This run uses the IHP SG13G2 PDK with a modified .lib file. The gates' delay, capacitance and power values were changed, so the results differ from those of the original IHP SG13G2. The other PDK files (.lef, .gds, wire RC) are unchanged.

[src/rtl/hct138_pkg.sv]
// ----------------------------------------------------------------------------
// hct138_pkg
//   Shared constants for the registered 74HCT138-style 3-to-8 decoder.
//   SEL_W  : width of the {C,B,A} select code
//   N_OUT  : number of decoded outputs (Y0..Y7)
//   Y_IDLE : output vector with every active-low line inactive
// ----------------------------------------------------------------------------
package hct138_pkg;

    localparam int SEL_W = 3;
    localparam int N_OUT = 8;

    localparam logic [N_OUT-1:0] Y_IDLE = 8'hFF;

endpackage : hct138_pkg

[src/rtl/hct138_decoder_if.sv]
// ----------------------------------------------------------------------------
// hct138_decoder_if
//   Pin-level bundle of the decoder: three enables, three select bits and the
//   eight active-low decoded outputs.
//   master : drives G, G_2A, G_2B, A, B, C; observes Y0..Y7
//   slave  : the decoder side; consumes enables/selects, drives Y0..Y7
// ----------------------------------------------------------------------------
interface hct138_decoder_if;

    logic G;      // enable G1, active-high
    logic G_2A;   // enable G2A, active-low
    logic G_2B;   // enable G2B, active-low
    logic A;      // select bit 0 (LSB)
    logic B;      // select bit 1
    logic C;      // select bit 2 (MSB)
    logic Y0, Y1, Y2, Y3, Y4, Y5, Y6, Y7;  // decoded outputs, active-low

    modport master (
        output G, G_2A, G_2B, A, B, C,
        input  Y0, Y1, Y2, Y3, Y4, Y5, Y6, Y7
    );

    modport slave (
        input  G, G_2A, G_2B, A, B, C,
        output Y0, Y1, Y2, Y3, Y4, Y5, Y6, Y7
    );

endinterface : hct138_decoder_if

[src/rtl/hct138_core.sv]
// ----------------------------------------------------------------------------
// hct138_core
//   Combinational decode: drives the selected line low when enabled, all lines
//   high otherwise.
//   en_i   : combined enable (G & ~G_2A & ~G_2B)
//   sel_i  : select code {C,B,A}
//   y_n_o  : active-low one-cold output vector, bit k = Yk
// ----------------------------------------------------------------------------
module hct138_core
    import hct138_pkg::*;
(
    input  logic             en_i,
    input  logic [SEL_W-1:0] sel_i,
    output logic [N_OUT-1:0] y_n_o
);

    always_comb begin
        y_n_o = Y_IDLE;
        if (en_i) begin
            y_n_o[sel_i] = 1'b0;
        end
    end

endmodule : hct138_core

[src/rtl/hct138_decoder.sv]
// ----------------------------------------------------------------------------
// hct138_decoder
//   3-to-8 active-low decoder/demultiplexer modelled on the 74HCT138, with an
//   optional output register for use as a chip-select decoder in synchronous
//   logic.
//   REG_OUT : 1 = Y registered (one-cycle latency), 0 = combinational
//   clk     : rising-edge clock
//   rst     : synchronous active-high reset, forces all Y inactive (high)
//   bus     : enables G/G_2A/G_2B, selects A/B/C, outputs Y0..Y7
// ----------------------------------------------------------------------------
module hct138_decoder
    import hct138_pkg::*;
#(
    parameter bit REG_OUT = 1'b1
) (
    input  logic              clk,
    input  logic              rst,
    hct138_decoder_if.slave   bus
);

    logic             en;
    logic [SEL_W-1:0] sel;
    logic [N_OUT-1:0] y_d;
    logic [N_OUT-1:0] y;

    assign en  = bus.G & ~bus.G_2A & ~bus.G_2B;
    assign sel = {bus.C, bus.B, bus.A};

    hct138_core u_core (
        .en_i  (en),
        .sel_i (sel),
        .y_n_o (y_d)
    );

    generate
        if (REG_OUT) begin : g_reg
            logic [N_OUT-1:0] y_q;

            // Whole vector is flopped together, so a select change never
            // exposes an intermediate two-low or all-high pattern.
            always_ff @(posedge clk) begin
                if (rst) begin
                    y_q <= Y_IDLE;
                end else begin
                    y_q <= y_d;
                end
            end

            assign y = y_q;
        end else begin : g_comb
            assign y = y_d;
        end
    endgenerate

    assign bus.Y0 = y[0];
    assign bus.Y1 = y[1];
    assign bus.Y2 = y[2];
    assign bus.Y3 = y[3];
    assign bus.Y4 = y[4];
    assign bus.Y5 = y[5];
    assign bus.Y6 = y[6];
    assign bus.Y7 = y[7];

endmodule : hct138_decoder

[src/flat_wrapper.sv]
// flat-port wrapper written by rule: the top's interface ports become plain ports
module hct138_decoder_flat import hct138_pkg::*;
#(
    parameter bit REG_OUT = 1'b1
)
  (clk, rst, bus_G, bus_G_2A, bus_G_2B, bus_A, bus_B, bus_C, bus_Y0, bus_Y1, bus_Y2, bus_Y3, bus_Y4, bus_Y5, bus_Y6, bus_Y7);
  hct138_decoder_if bus_i ();
  input  logic clk;
  input  logic rst;
  input wire logic [$bits(bus_i.G)-1:0] bus_G;
  input wire logic [$bits(bus_i.G_2A)-1:0] bus_G_2A;
  input wire logic [$bits(bus_i.G_2B)-1:0] bus_G_2B;
  input wire logic [$bits(bus_i.A)-1:0] bus_A;
  input wire logic [$bits(bus_i.B)-1:0] bus_B;
  input wire logic [$bits(bus_i.C)-1:0] bus_C;
  output wire logic [$bits(bus_i.Y0)-1:0] bus_Y0;
  output wire logic [$bits(bus_i.Y1)-1:0] bus_Y1;
  output wire logic [$bits(bus_i.Y2)-1:0] bus_Y2;
  output wire logic [$bits(bus_i.Y3)-1:0] bus_Y3;
  output wire logic [$bits(bus_i.Y4)-1:0] bus_Y4;
  output wire logic [$bits(bus_i.Y5)-1:0] bus_Y5;
  output wire logic [$bits(bus_i.Y6)-1:0] bus_Y6;
  output wire logic [$bits(bus_i.Y7)-1:0] bus_Y7;
  assign bus_i.G = bus_G;
  assign bus_i.G_2A = bus_G_2A;
  assign bus_i.G_2B = bus_G_2B;
  assign bus_i.A = bus_A;
  assign bus_i.B = bus_B;
  assign bus_i.C = bus_C;
  assign bus_Y0 = bus_i.Y0;
  assign bus_Y1 = bus_i.Y1;
  assign bus_Y2 = bus_i.Y2;
  assign bus_Y3 = bus_i.Y3;
  assign bus_Y4 = bus_i.Y4;
  assign bus_Y5 = bus_i.Y5;
  assign bus_Y6 = bus_i.Y6;
  assign bus_Y7 = bus_i.Y7;
  hct138_decoder #(.REG_OUT(REG_OUT)) u_core (.clk(clk), .rst(rst), .bus(bus_i));
endmodule
[config.mk]
export PLATFORM = ihp-sg13g2
export DESIGN_NAME = hct138_decoder_flat
export DESIGN_NICKNAME = d
export VERILOG_FILES = /design/src/rtl/hct138_pkg.sv /design/src/rtl/hct138_decoder_if.sv /design/src/rtl/hct138_core.sv /design/src/rtl/hct138_decoder.sv /design/src/flat_wrapper.sv
export SDC_FILE = /design/constraint.sdc
export NUM_CORES = 1
export LEC_CHECK = 0
export ABC_AREA = 1
export BUFFER_PORTS_ARGS = -buffer_cell sg13g2_buf_2
export CORE_AREA = 18 18 81 84
export CTS_CLUSTER_DIAMETER = 150
export DETAILED_ROUTE_END_ITERATION = 10
export DIE_AREA = 0 0 99 102
export GPL_ROUTABILITY_DRIVEN = 0
export LIB_FILES = /design/modified/sg13g2_stdcell_typ_1p20V_25C.lib
export PLACE_DENSITY_LB_ADDON = 0.12
export SLEW_MARGIN = 20
export SYNTH_ARGS = -nofsm -noshare
export SYNTH_HDL_FRONTEND = slang
export SYNTH_SLANG_ARGS = --single-unit
[constraint.sdc]
create_clock -name clk -period 0.9 [get_ports clk]
set_input_delay 0.09 -clock clk [delete_from_list [all_inputs] [get_ports clk]]
set_output_delay 0.09 -clock clk [all_outputs]
set_load 0.02 [all_outputs]
[ihp-sg13g2_excerpts/config.mk]
# Excerpt of ihp-sg13g2/config.mk
# A value set with ?= is a default, which the design's own settings replace.
export DONT_USE_CELLS += \
sg13g2_lgcp_1 \
sg13g2_sighold \
sg13g2_slgcp_1 \
sg13g2_dfrbp_2
export IO_PLACER_V ?= Metal2
export IO_PLACER_H ?= Metal3
export MIN_ROUTING_LAYER    ?= Metal2
export MAX_ROUTING_LAYER    ?= Metal5
[ihp-sg13g2_excerpts/tech.lef]
# Excerpt of ihp-sg13g2/lef/sg13g2_tech.lef
LAYER Metal2
  TYPE ROUTING ;
  DIRECTION VERTICAL ;
  PITCH 0.48 ;
  WIDTH 0.20 ;
END Metal2
LAYER Metal3
  TYPE ROUTING ;
  DIRECTION HORIZONTAL ;
  PITCH 0.42 ;
  WIDTH 0.20 ;
END Metal3
LAYER Metal4
  TYPE ROUTING ;
  DIRECTION VERTICAL ;
  PITCH 0.48 ;
  WIDTH 0.20 ;
END Metal4
LAYER Metal5
  TYPE ROUTING ;
  DIRECTION HORIZONTAL ;
  PITCH 0.42 ;
  WIDTH 0.20 ;
END Metal5
# Excerpt of ihp-sg13g2/lef/sg13g2_stdcell.lef
SITE CoreSite
  CLASS CORE ;
  SIZE 0.48 BY 3.78 ;
END CoreSite
[ihp-sg13g2_excerpts/setRC.tcl]
# Excerpt of ihp-sg13g2/setRC.tcl
# kohm/um and pF/um, for estimates until the routed wires are extracted.
set_layer_rc -layer Metal2 -resistance 2.53519E-03 -capacitance 1.69121E-04
set_layer_rc -layer Metal3 -resistance 1.54329E-03 -capacitance 1.82832E-04
set_layer_rc -layer Metal4 -resistance 6.31424E-04 -capacitance 1.66454E-04
set_layer_rc -layer Metal5 -resistance 6.84051E-04 -capacitance 8.57431E-05
set_wire_rc -signal -resistance 2.07259E-03 -capacitance 1.73072E-04
set_wire_rc -clock -resistance 2.48603E-03 -capacitance 1.44812E-04
[ihp-sg13g2_excerpts/modified/cells.lib]
/* modified .lib: these are not the original PDK's values */
/* An excerpt, not the whole library; the values are the modified ones that the flow read. Cells:
   for some kinds of gate, the type with the most total area after synthesis (run 1). It also covers
   part of the worst setup path after layout (run 1). Delay tables are given for some arcs of that
   path, cut to the rows and columns near its slews and loads. Further tables are examples, with
   their first few index points only. Other cells, attributes and tables are omitted. */
/* /design/modified/sg13g2_stdcell_typ_1p20V_25C.lib (modified) */
library (sg13g2_stdcell_typ_1p20V_25C) {
  delay_model : table_lookup;
  capacitive_load_unit (1,pf);
  leakage_power_unit : "1pW";
  time_unit : "1ns";
  voltage_unit : "1V";
  nom_voltage : 1.2;
  power_lut_template (POWER_7x7ds1) {
    variable_1 : input_transition_time;
    variable_2 : total_output_net_capacitance;
  }
  lu_table_template (TIMING_DELAY_7x7ds1) {
    variable_1 : input_net_transition;
    variable_2 : total_output_net_capacitance;
  }
  power_lut_template (passive_POWER_7x1ds1) {
    variable_1 : input_transition_time;
  }
  cell (sg13g2_buf_2) {
    area : 9.072;
    pin (X) {
      direction : "output";
      function : "A";
      timing () {
        related_pin : "A";
        timing_sense : positive_unate;
        timing_type : combinational;
        cell_rise (TIMING_DELAY_7x7ds1) {
          index_1 ("0.0186, 0.0966");
          index_2 ("0.001, 0.0468, 0.078");
          values ( \
            "0.0515828, 0.116106, 0.15637", \
            "0.0860277, 0.151545, 0.191765" \
          );
        }
      }
    }
    pin (A) {
      direction : "input";
      capacitance : 0.00309073;
    }
  }
  cell (sg13g2_dfrbpq_1) {
    area : 48.9888;
    cell_leakage_power : 1291.61;
    pin (Q) {
      direction : "output";
      function : "IQ";
      timing () {
        related_pin : "CLK";
        timing_sense : non_unate;
        timing_type : rising_edge;
        cell_rise (TIMING_DELAY_7x7ds1) {
          index_1 ("0.0186, 0.0966");
          index_2 ("0.001, 0.0234, 0.039");
          values ( \
            "0.110982, 0.157305, 0.188059", \
            "0.137657, 0.184388, 0.215225" \
          );
        }
      }
    }
    pin (CLK) {
      direction : "input";
      capacitance : 0.00238192;
      internal_power () {
        rise_power (passive_POWER_7x1ds1) {
          index_1 ("0.0186, 0.0966");
          values ( \
            "0.00695948, 0.00671611" \
          );
        }
      }
    }
    pin (D) {
      direction : "input";
      capacitance : 0.00122087;
    }
    pin (RESET_B) {
      direction : "input";
      capacitance : 0.00437453;
    }
    ff (IQ,IQN) {
      clear : "RESET_B'";
      clocked_on : "CLK";
      next_state : "D";
    }
  }
  cell (sg13g2_inv_1) {
    area : 5.4432;
    cell_leakage_power : 114.036;
    pin (Y) {
      direction : "output";
      function : "!(A)";
      timing () {
        related_pin : "A";
        timing_sense : negative_unate;
        timing_type : combinational;
        cell_rise (TIMING_DELAY_7x7ds1) {
          index_1 ("0.0186, 0.0966, 0.174");
          index_2 ("0.001, 0.0234, 0.039");
          values ( \
            "0.0102824, 0.0424484, 0.0640685", \
            "0.0199167, 0.0636895, 0.086171", \
            "0.0247296, 0.080515, 0.105619" \
          );
        }
      }
      internal_power () {
        related_pin : "A";
        rise_power (POWER_7x7ds1) {
          index_1 ("0.0186, 0.0966");
          index_2 ("0.001, 0.0234, 0.039");
          values ( \
            "0.00110841, 0.00142535, 0.00142099", \
            "0.00110808, 0.00124892, 0.00130488" \
          );
        }
      }
    }
    pin (A) {
      direction : "input";
      capacitance : 0.00255203;
    }
  }
  cell (sg13g2_nand2_1) {
    area : 7.2576;
    cell_leakage_power : 162.491;
    pin (Y) {
      direction : "output";
      function : "!(A*B)";
      timing () {
        related_pin : "A";
        timing_sense : negative_unate;
        timing_type : combinational;
        cell_rise (TIMING_DELAY_7x7ds1) {
          index_1 ("0.0186, 0.0966");
          index_2 ("0.001, 0.0234");
          values ( \
            "0.0199918, 0.0764371", \
            "0.0384609, 0.113971" \
          );
        }
      }
      internal_power () {
        related_pin : "B";
        rise_power (POWER_7x7ds1) {
          index_1 ("0.0186, 0.0966, 0.174");
          index_2 ("0.001, 0.0234");
          values ( \
            "0.0012468, 0.0013411", \
            "0.00114929, 0.00125409", \
            "0.00122365, 0.00121467" \
          );
        }
      }
    }
    pin (A) {
      direction : "input";
      capacitance : 0.00222217;
    }
    pin (B) {
      direction : "input";
      capacitance : 0.00229315;
    }
  }
  cell (sg13g2_nor2_1) {
    area : 7.2576;
    cell_leakage_power : 163.359;
    pin (Y) {
      direction : "output";
      function : "!(A+B)";
      timing () {
        related_pin : "A";
        timing_sense : negative_unate;
        timing_type : combinational;
        cell_rise (TIMING_DELAY_7x7ds1) {
          index_1 ("0.0186, 0.0966");
          index_2 ("0.001, 0.0234");
          values ( \
            "0.0398505, 0.164271", \
            "0.0623301, 0.193838" \
          );
        }
      }
    }
    pin (A) {
      direction : "input";
      capacitance : 0.00319271;
    }
    pin (B) {
      direction : "input";
      capacitance : 0.00306501;
    }
  }
  cell (sg13g2_tiehi) {
    area : 7.2576;
    cell_leakage_power : 74.9053;
    pin (L_HI) {
      direction : "output";
      function : "1";
    }
  }
}
# results with the modified .lib
# Yosys cells after proc, flatten, opt, wreduce, memory -nomap -nowiden
# Index checks and enable logic that the tools add are counted.
[classes]
magnitude_cmp = 2
mux = 2
bitwise_logic = 6
reduce_logical = 2
[op_table]
columns = ["cell", "n"]
rows = [
  ["$not 8->8", 1],
  ["$lt 3x4->1 const B", 1],
  ["$demux 1 s3", 1],
  ["$ge 3x1->1 const B", 1],
  ["$not 1->1", 3],
  ["$and 1x1->1", 2],
  ["$reduce_or 2->1", 1],
  ["$logic_and 1x1->1", 1],
  ["$mux 1", 1],
]
[word_totals]
regBits = 8
output_inout_bits = 8

# Logic depth before layout (Yosys ltp)
# Gate-level depths: netlist (run 1).
[logic_depth]
word_depth = 5
depth_mapped = 4
ltp_nobuf = 4

# Modules after synthesis
# A second synthesis (run 1) with hierarchy kept.
[hier_totals]
hier_cells = 44
hier_area_um2 = 676.8
[by_module_without_submodules]
columns = ["module", "n_inst", "cells_each", "area_each_um2", "seq_area_each_um2"]
rows = [
  ["hct138_decoder", 1, 22, 515.3, 391.9],
  ["hct138_core", 1, 22, 161.5, 0.0],
]

# Worst setup path before layout (run 1)
# OpenSTA, ideal clock, no wires.
[synth_path]
path_kind = "input -> register"
from = "input bus_G_2B"
to = "register u_core.g_reg.y_q[0]"
setup_time_ns = 0.086
arrival_ns = 0.264
setup_slack_ns = 0.550
path_stages = 4
path_buffers = 0
path_cell_list = "inv_2 > nand2_2 > nor2_2 > nand2_1"
[synth_via]
elab_chain_cells = 4
[synth_lines]
columns = ["item", "line_no", "text"]
rows = [
  ["start: declaration", "flat_wrapper.sv:12", "input wire logic [$bits(bus_i.G_2B)-1:0] bus_G_2B;"],
  ["$not 1->1", "hct138_decoder.sv:26", "assign en = bus.G & ~bus.G_2A & ~bus.G_2B;"],
  ["$and 1x1->1", "hct138_decoder.sv:26", ""],
  ["$not 1->1 (no source line)", "n/a", ""],
  ["$reduce_or 2->1 (no source line)", "n/a", ""],
  ["end signal: assignment", "hct138_decoder.sv:45", "y_q <= y_d;"],
  ["end: declaration", "hct138_decoder.sv:37", "logic [N_OUT-1:0] y_q;"],
]
# Every way passes these cells.
# A chain may end at the register's enable or synchronous reset.

# Final worst setup path (run 1)
[layout_path]
from = "register u_core.g_reg.y_q[0]"
to = "output bus_Y0"
[layout_rtl]
columns = ["item", "line_no", "text"]
rows = [
  ["end: declaration", "flat_wrapper.sv:16", "output wire logic [$bits(bus_i.Y0)-1:0] bus_Y0;"],
]
# No word-level cell between the ends.

# The excerpt's cells in the synthesized netlist (run 1)
[synth_cell_usage]
columns = ["lib_cell", "n", "area_um2"]
rows = [
  ["dfrbpq_1", 8, 391.9],
  ["nand2_1", 10, 72.6],
  ["inv_1", 10, 54.4],
  ["nor2_1", 2, 14.5],
  ["tiehi", 1, 7.3],
  ["types not in the excerpt (4)", 11, 101.6],
  ["total", 42, 642.3],
]

# Worst setup path after layout (run 1), arc by arc
# Extracted parasitics: loads include the wires, and delays are computed at the effective capacitance, not at the whole load.
[layout_path_start]
path_kind = "register -> output"
launch_clk_at_ns = 0.1382
[layout_arcs]
columns = ["lib_cell", "pins", "edge_in_out", "wire_delay_in_ns", "input_slew_ns", "output_load_pF", "arc_delay_ns"]
rows = [
  ["dfrbpq_1", "CLK -> Q", "rise -> rise", 0.0000, 0.0401, 0.0041, 0.1247],
  ["buf_2", "A -> X", "rise -> rise", 0.0000, 0.0200, 0.0221, 0.0818],
]
[layout_path_end]
arrival_ns = 0.3450
required_time_ns = 0.8100
setup_slack_ns = 0.4650

# results with the modified .lib
==> results of run 1 <==
[final cells by class]
type                            instances  share of cell area
Sequential cell                         8               0.458
Multi-Input combinational cell         21               0.203
Timing Repair Buffer                   15               0.159
Inverter                               12              0.0805
Tie cell                                8              0.0678
Clock buffer                            3              0.0318
[layer usage]
layer	global-route usage	wire (um)	vias to the layer above	part of all wire
Metal1	-	-	171	-
Metal2	0.0442	576	96	0.52
Metal5	0	0	-	0
Metal3	0.0320	536	0	0.48
Metal4	0	0	0	0
[worst paths after layout]
path / end / slack, ps
setup / recovery: bus_Y0 / 470
hold / removal: u_core.g_reg.y_q[7] / 130
[per-stage QoR]
| stage | total power [mW] | cells | setup slack [ps] | utilization | area (um2) |
|---|---|---|---|---|---|
| CTS | 0.426 | 67 | 452 | 0.214 | 856 |
| finish | 0.416 | 67 | 465 | 0.214 | 856 |
| global placement | 0.306 | 64 | 433 | 0.207 | 829 |
| detailed placement | 0.306 | 64 | 424 | 0.207 | 829 |
| floorplan | 0.291 | 49 | 550 | - | 693 |
| global route | 0.450 | 67 | 421 | 0.214 | 856 |
[cells by family (layout without fill, tap and decap cells)]
group                  count (synthesis)  in the layout
buffers and inverters                 12             30
AND/OR/NAND/NOR                       21             21
flip-flops                             8              8
other                                  1              8
[power by group through the flow]
stage	sequential [mW]	combinational [mW]	clock, mW
CTS	0.272	0.0310	0.123
detailed placement	0.275	0.0309	0
global placement	0.275	0.0305	0
floorplan	0.276	0.0145	0
finish	0.272	0.0306	0.113
global route	0.272	0.0377	0.141
[cell usage in the layout, fill, tap and decap left out, drive strengths merged]
master / count
tiehi: 8
buf: 18
nand2: 12
nor2: 3
dfrbpq: 8
nand3: 6
inv: 12
==> out/metrics.csv, run 1 <==
stage,metric,value,unit
power_and_ir_drop,p_leak,260,nW
logic_synthesis,ys_seq_area_frac,0.610,
die,ioPinCount,16,
detailed_routing,drc,0,
power_and_ir_drop,power_density,486,nW/um2
setup_path,crit_buf_inv,1,
timing,drv_slew,0,
clock_network,clock_sinks,8,
detailed_routing,dr.pass1.iters,3,
detailed_routing,detail-route-antenna-nets,0,
setup_path,worstSetupStartpointType,flip-flop,
setup_path,cp_max_fo,1,
logic_synthesis,ys_ff_latch,8,
grt,grt_first_pass_wirelength,1.80,mm
logic_synthesis,synthXorXnorAreaFrac,0,
cells_and_area,antennaDiodeCount,0,
setup_path,crit_start,u_core.g_reg.y_q[0],
detailed_routing,routed_wl,1.11,mm
grt,grt_pass1_vias,305,
power_and_ir_drop,p_sw_frac,0.219,
cells_and_area,syn_to_final_growth,33.3,%
logic_synthesis,synthCells,42,
die,die_h,102,um
hold_path,hold_depth,4,
cells_and_area,reg_top3,u_core.g_reg.y_q (8),
hold_path,hold_path.class,in2reg,
placed_design,io_buffer_count,15,
timing,layout_min_cycle_time,435,ps
logic_synthesis,post-synth-top-area-cell,dfrbpq_1,
logic_synthesis,synthMuxAreaShare,0,
run,drv_cap,0,
logic_synthesis,ys_types,9,
clock_network,htree_levels,1,
die,tapCellCount,0,
cells_and_area,regArea,392,um2
timing,post-route-period-util,0.483,
clock_network,cts_tree,done,
logic_synthesis,synth.avg_cell_area,15.3,um2
logic_synthesis,synth_flop_cell,dfrbpq_1,
die,initial_core_util,0.160,
logic_synthesis,synth_comb_area_leader,simple AND/OR/NAND/NOR gates,
logic_synthesis,yosysWarnings,1,
die,core,4010,um2
grt,grt_remaining_overflow,0,
logic_synthesis,synth_commonest_cells,"10 x inv_1, 10 x nand2_1, 8 x dfrbpq_1",
clock_network,clkTransAtPathRegs,40,ps
timing,rsz0062_at_grt,false,
clock_network,clockBufferDepth,2,
cells_and_area,drive_gt1_frac,0.343,
grt,grt_max_degree,9,
die,die_area,10100,um2
setup_path,critPathRequiredTime,810,ps
logic_synthesis,yosys.area_share.simple,0.271,
cells_and_area,regMostFlops,u_core.g_reg.y_q,
timing,relSlewSlack,0.953,
power_and_ir_drop,p_sw,0.0912,mW
clock_network,cts_setup_buffers,0,
logic_synthesis,syn_area,642,um2
setup_path,max_stage_delay,120,ps
cells_and_area,fillers,300,
die,fp-row-count,17,
detailed_routing,wl_per_cell,16.6,um
power_and_ir_drop,p_int,0.325,mW
power_and_ir_drop,pwr-share-clk,0.272,
power_and_ir_drop,ir_worst_vdd,1.32,mV
timing,max_freq,2300,MHz
hold_path,worstHoldStart,bus_C,
timing,tns,0,ps
detailed_routing,routed_via_density,3.99,
clock_network,cts_resized,0,
setup_path,cp.depth,1,
cells_and_area,multi_input_comb_area,174,um2
die,die_x,99,um
cells_and_area,fin_nets,77,
power_and_ir_drop,combPwrFrac,0.074,
grt,track_usage,0.0188,
timing,hold_viol,0,
timing,tightestPinTransition,117,ps
power_and_ir_drop,seq_power_share,0.654,
logic_synthesis,synth_top_area_share,0.610,
detailed_routing,vias,267,
setup_path,crit_slowest_cell,dfrbpq_1,
setup_path,cp_cell_sequence,buf_2,
detailed_routing,drtIter0Drc,7,
grt,antenna_found_initial,0,
timing,hold_ws,130,ps
cells_and_area,largest_register_ffs,8,
placed_design,dpl.hpwl,929,um
clock_network,cts.hold.buffers_added,0,
logic_synthesis,synth_compound_area_frac,0,
setup_path,worstSetupPathType,reg2out,
timing,setup_viol,0,
setup_path,crit_family,flip-flops,
timing,drv_fanout,0,
setup_path,worstSetupEndpointType,output port,
run_status,outcome,completed,
clock_network,clockRootBuffer,buf_2,
clock_network,cts_buffers,3,
logic_synthesis,synthTopCellsByArea,"dfrbpq_1 61%, nand2_1 11%, inv_1 8.5%",
setup_path,worst_ep_arrival_time,340,ps
No activity file was read; power rests on OpenSTA's default activity.
==> inputs of run 2 (changes only) <==
ABC_AREA = 0   (was 1)
clock period = 0.8 ns   (was 0.9 ns; I/O delays follow)
# results with the modified .lib
==> run 2 against run 1 <==
Compared with the run above:
- count of clock-buffer cells in the layout is the same
- final cell count is 27% lower
- sequential cell count stayed put
- sequential share of layout area grew 5.5 points
- synthesized area down 14%
- global-route usage is 0.14 points lower
- total power up 10%
- largest power group unchanged
- highest routed layer is now Metal4
==> out/metrics.csv, run 2 <==
stage,metric,value,unit,change
setup_path,crit_family,flip-flops,,unchanged
cells_and_area,reg_top3,u_core.g_reg.y_q (8),,unchanged
clock_network,cts_tree,done,,unchanged
die,core,4010,um2,unchanged
cells_and_area,fin_util,0.190,,was 0.214
cells_and_area,fillers,306,,was 300
die,tapCellCount,0,,unchanged
setup_path,crit_slowest_cell,dfrbpq_1,,unchanged
clock_network,cts_setup_buffers,0,,unchanged
clock_network,clock_sinks,8,,unchanged
setup_path,critPathRequiredTime,720,ps,was 810 ps
cells_and_area,drive_gt1_frac,0.408,,was 0.343
timing,hold_ws,88.4,ps,was 130 ps
grt,grt_use_metal4,0,,unchanged
detailed_routing,routed_via_density,4.86,,was 3.99
detailed_routing,vias,238,,was 267
detailed_routing,wl_per_cell,21.6,um,was 16.6 um
grt,grt_max_degree,9,,unchanged
grt,grt_remaining_overflow,0,,unchanged
logic_synthesis,synth_flop_cell,dfrbpq_1,,unchanged
logic_synthesis,yosysWarnings,1,,unchanged
setup_path,worstSetupStartpointType,flip-flop,,unchanged
setup_path,cp_max_fo,1,,unchanged
logic_synthesis,synthCells,24,,was 42
timing,tightestPinTransition,119,ps,was 117 ps
timing,hold_viol,0,,unchanged
die,fp-row-count,17,,unchanged
placed_design,dp_slack,307,ps,was 424 ps
clock_network,cts_resized,0,,unchanged
logic_synthesis,synth_commonest_cells,"8 x dfrbpq_1, 8 x nand4_1, 2 x nor2b_1",,"was 10 x inv_1, 10 x nand2_1, 8 x dfrbpq_1"
timing,drv_slew,0,,unchanged
logic_synthesis,post-synth-top-area-cell,dfrbpq_1,,unchanged
setup_path,worstSetupEndpointType,output port,,unchanged
logic_synthesis,syn_area,550,um2,was 642 um2
setup_path,max_stage_delay,120,ps,about the same
die,die_h,102,um,unchanged
timing,max_freq,2370,MHz,
power_and_ir_drop,p_leak,266,nW,was 260 nW
logic_synthesis,ys_types,9,,unchanged
grt,track_usage,0.0174,,was 0.0188
timing,setup_viol,0,,unchanged
cells_and_area,final_common_cell,buf_2,,unchanged
timing,drv_fanout,0,,unchanged
logic_synthesis,synth.avg_cell_area,22.9,um2,was 15.3 um2
cells_and_area,fin_nets,59,,was 77
setup_path,worst_ep_arrival_time,340,ps,about the same
clock_network,clkTransAtPathRegs,40,ps,about the same
detailed_routing,detail-route-antenna-nets,0,,unchanged
die,die_area,10100,um2,unchanged
detailed_routing,drc,0,,unchanged
die,ioPinCount,16,,unchanged
power_and_ir_drop,power_density,601,nW/um2,was 486 nW/um2
grt,antenna_found_initial,0,,unchanged
cells_and_area,regMostFlops,u_core.g_reg.y_q,,unchanged
die,initial_core_util,0.137,,was 0.160
setup_path,crit_buf_inv,1,,unchanged
clock_network,cts_buffers,3,,unchanged
grt,grt.busiest_layer,Metal2,,unchanged
cells_and_area,layout_common_cells,"18 x buf_2, 8 x nand4_1, 8 x dfrbpq_1, 8 x tiehi, 2 x nor2b_1",,"was 18 x buf_2, 10 x inv_1, 10 x nand2_1"
detailed_routing,dr.pass1.iters,2,,was 3
timing,layout_setup_ws,378,ps,was 465 ps
detailed_routing,routed_wl,1.06,mm,was 1.11 mm
grt,use_metal3,0.0297,,was 0.0320
cells_and_area,syn_to_final_growth,38.9,%,was 33.3%
grt,metal2_usage,0.0409,,was 0.0442
logic_synthesis,ys_ff_latch,8,,unchanged
grt,grt_first_pass_wirelength,1.69,mm,was 1.80 mm
run,drv_cap,0,,unchanged
clock_network,clockRootBuffer,buf_2,,unchanged
clock_network,clockBufferDepth,2,,unchanged
timing,relSlewSlack,0.953,,about the same
hold_path,hold_path.class,in2reg,,unchanged
logic_synthesis,ys_seq_area_frac,0.713,,was 0.610
timing,tns,0,ps,unchanged
cells_and_area,largest_register_ffs,8,,unchanged
power_and_ir_drop,ir_worst_vdd,1.37,mV,was 1.32 mV
die,die_x,99,um,unchanged
cells_and_area,antennaDiodeCount,0,,unchanged
setup_path,crit_path_end,bus_Y6,,was bus_Y0
clock_network,cts.hold.buffers_added,0,,unchanged
timing,post-route-period-util,0.528,,
placed_design,dpl.hpwl,911,um,was 929 um
setup_path,worstSetupPathType,reg2out,,unchanged
setup_path,cp_cell_sequence,buf_2,,unchanged
logic_synthesis,synthTopCellsByArea,"dfrbpq_1 71%, nand4_1 16%, nor2b_1 3.3%",,"was dfrbpq_1 61%, nand2_1 11%, inv_1 8.5%"
timing,layout_min_cycle_time,422,ps,
placed_design,io_buffer_count,15,,unchanged
timing,rsz0062_at_grt,false,,unchanged
logic_synthesis,synth_top_area_share,0.713,,was 0.610
placed_design,place_area,737,um2,was 829 um2
cells_and_area,final_area,764,um2,was 856 um2
grt,grt_pass1_vias,264,,was 305
setup_path,crit_start,u_core.g_reg.y_q[6],,was u_core.g_reg.y_q[0]
run_status,outcome,completed,,unchanged
setup_path,cp.depth,1,,unchanged
clock_network,htree_levels,1,,unchanged
detailed_routing,drtIter0Drc,11,,was 7
-- run 2: area by class of cell --
class / count / area (um2) / share of cell area
Timing Repair Buffer: 15 / 136 / 0.178
Tie cell: 8 / 58.1 / 0.0760
Clock buffer: 3 / 27.2 / 0.0356
Inverter: 1 / 5.44 / 0.00713
Multi-Input combinational cell: 14 / 145 / 0.190
Sequential cell: 8 / 392 / 0.513
-- run 2: report_power, final --
group,switching [mW],internal (mW)
Clock,0.0732,0.0480
Combinational,0.0205,0.0105
Sequential,0.000309,0.306
Total,0.0940,0.365
-- run 2: kinds of logic (layout without fill, tap and decap cells) --
family / after synthesis / in the layout / synth area share
simple gates: 14 / 14 / 0.264
buf+inv: 1 / 19 / 0.00990
other cells: 1 / 8 / 0.0132
flops: 8 / 8 / 0.713
-- run 2: how the worst min path moves through the flow --
stage                     start                   to  slack [ps]  cells after the start
final                     bus_C  u_core.g_reg.y_q[6]          90                      2
after global routing      bus_C  u_core.g_reg.y_q[4]          90                      2
after CTS                 bus_C  u_core.g_reg.y_q[6]          80                      2
after detailed placement  bus_C  u_core.g_reg.y_q[6]         230                      2
after global placement    bus_C  u_core.g_reg.y_q[4]         230                      2
after floorplan           bus_C  u_core.g_reg.y_q[4]         140                      1
-- run 2: metrics by stage --
step,power (mW),std cells
floorplan,0.324,31
global placement,0.340,46
detailed placement,0.340,46
CTS,0.467,49
global route,0.495,49
finish,0.459,49
-- run 2: routing by layer --
metal   wire length (um)  up-vias  part of all wire
Metal5                 0        -                 0
Metal4                 2        0            0.0019
Metal3               543        2              0.51
Metal2               511      100              0.48
Metal1                 -      136                 -
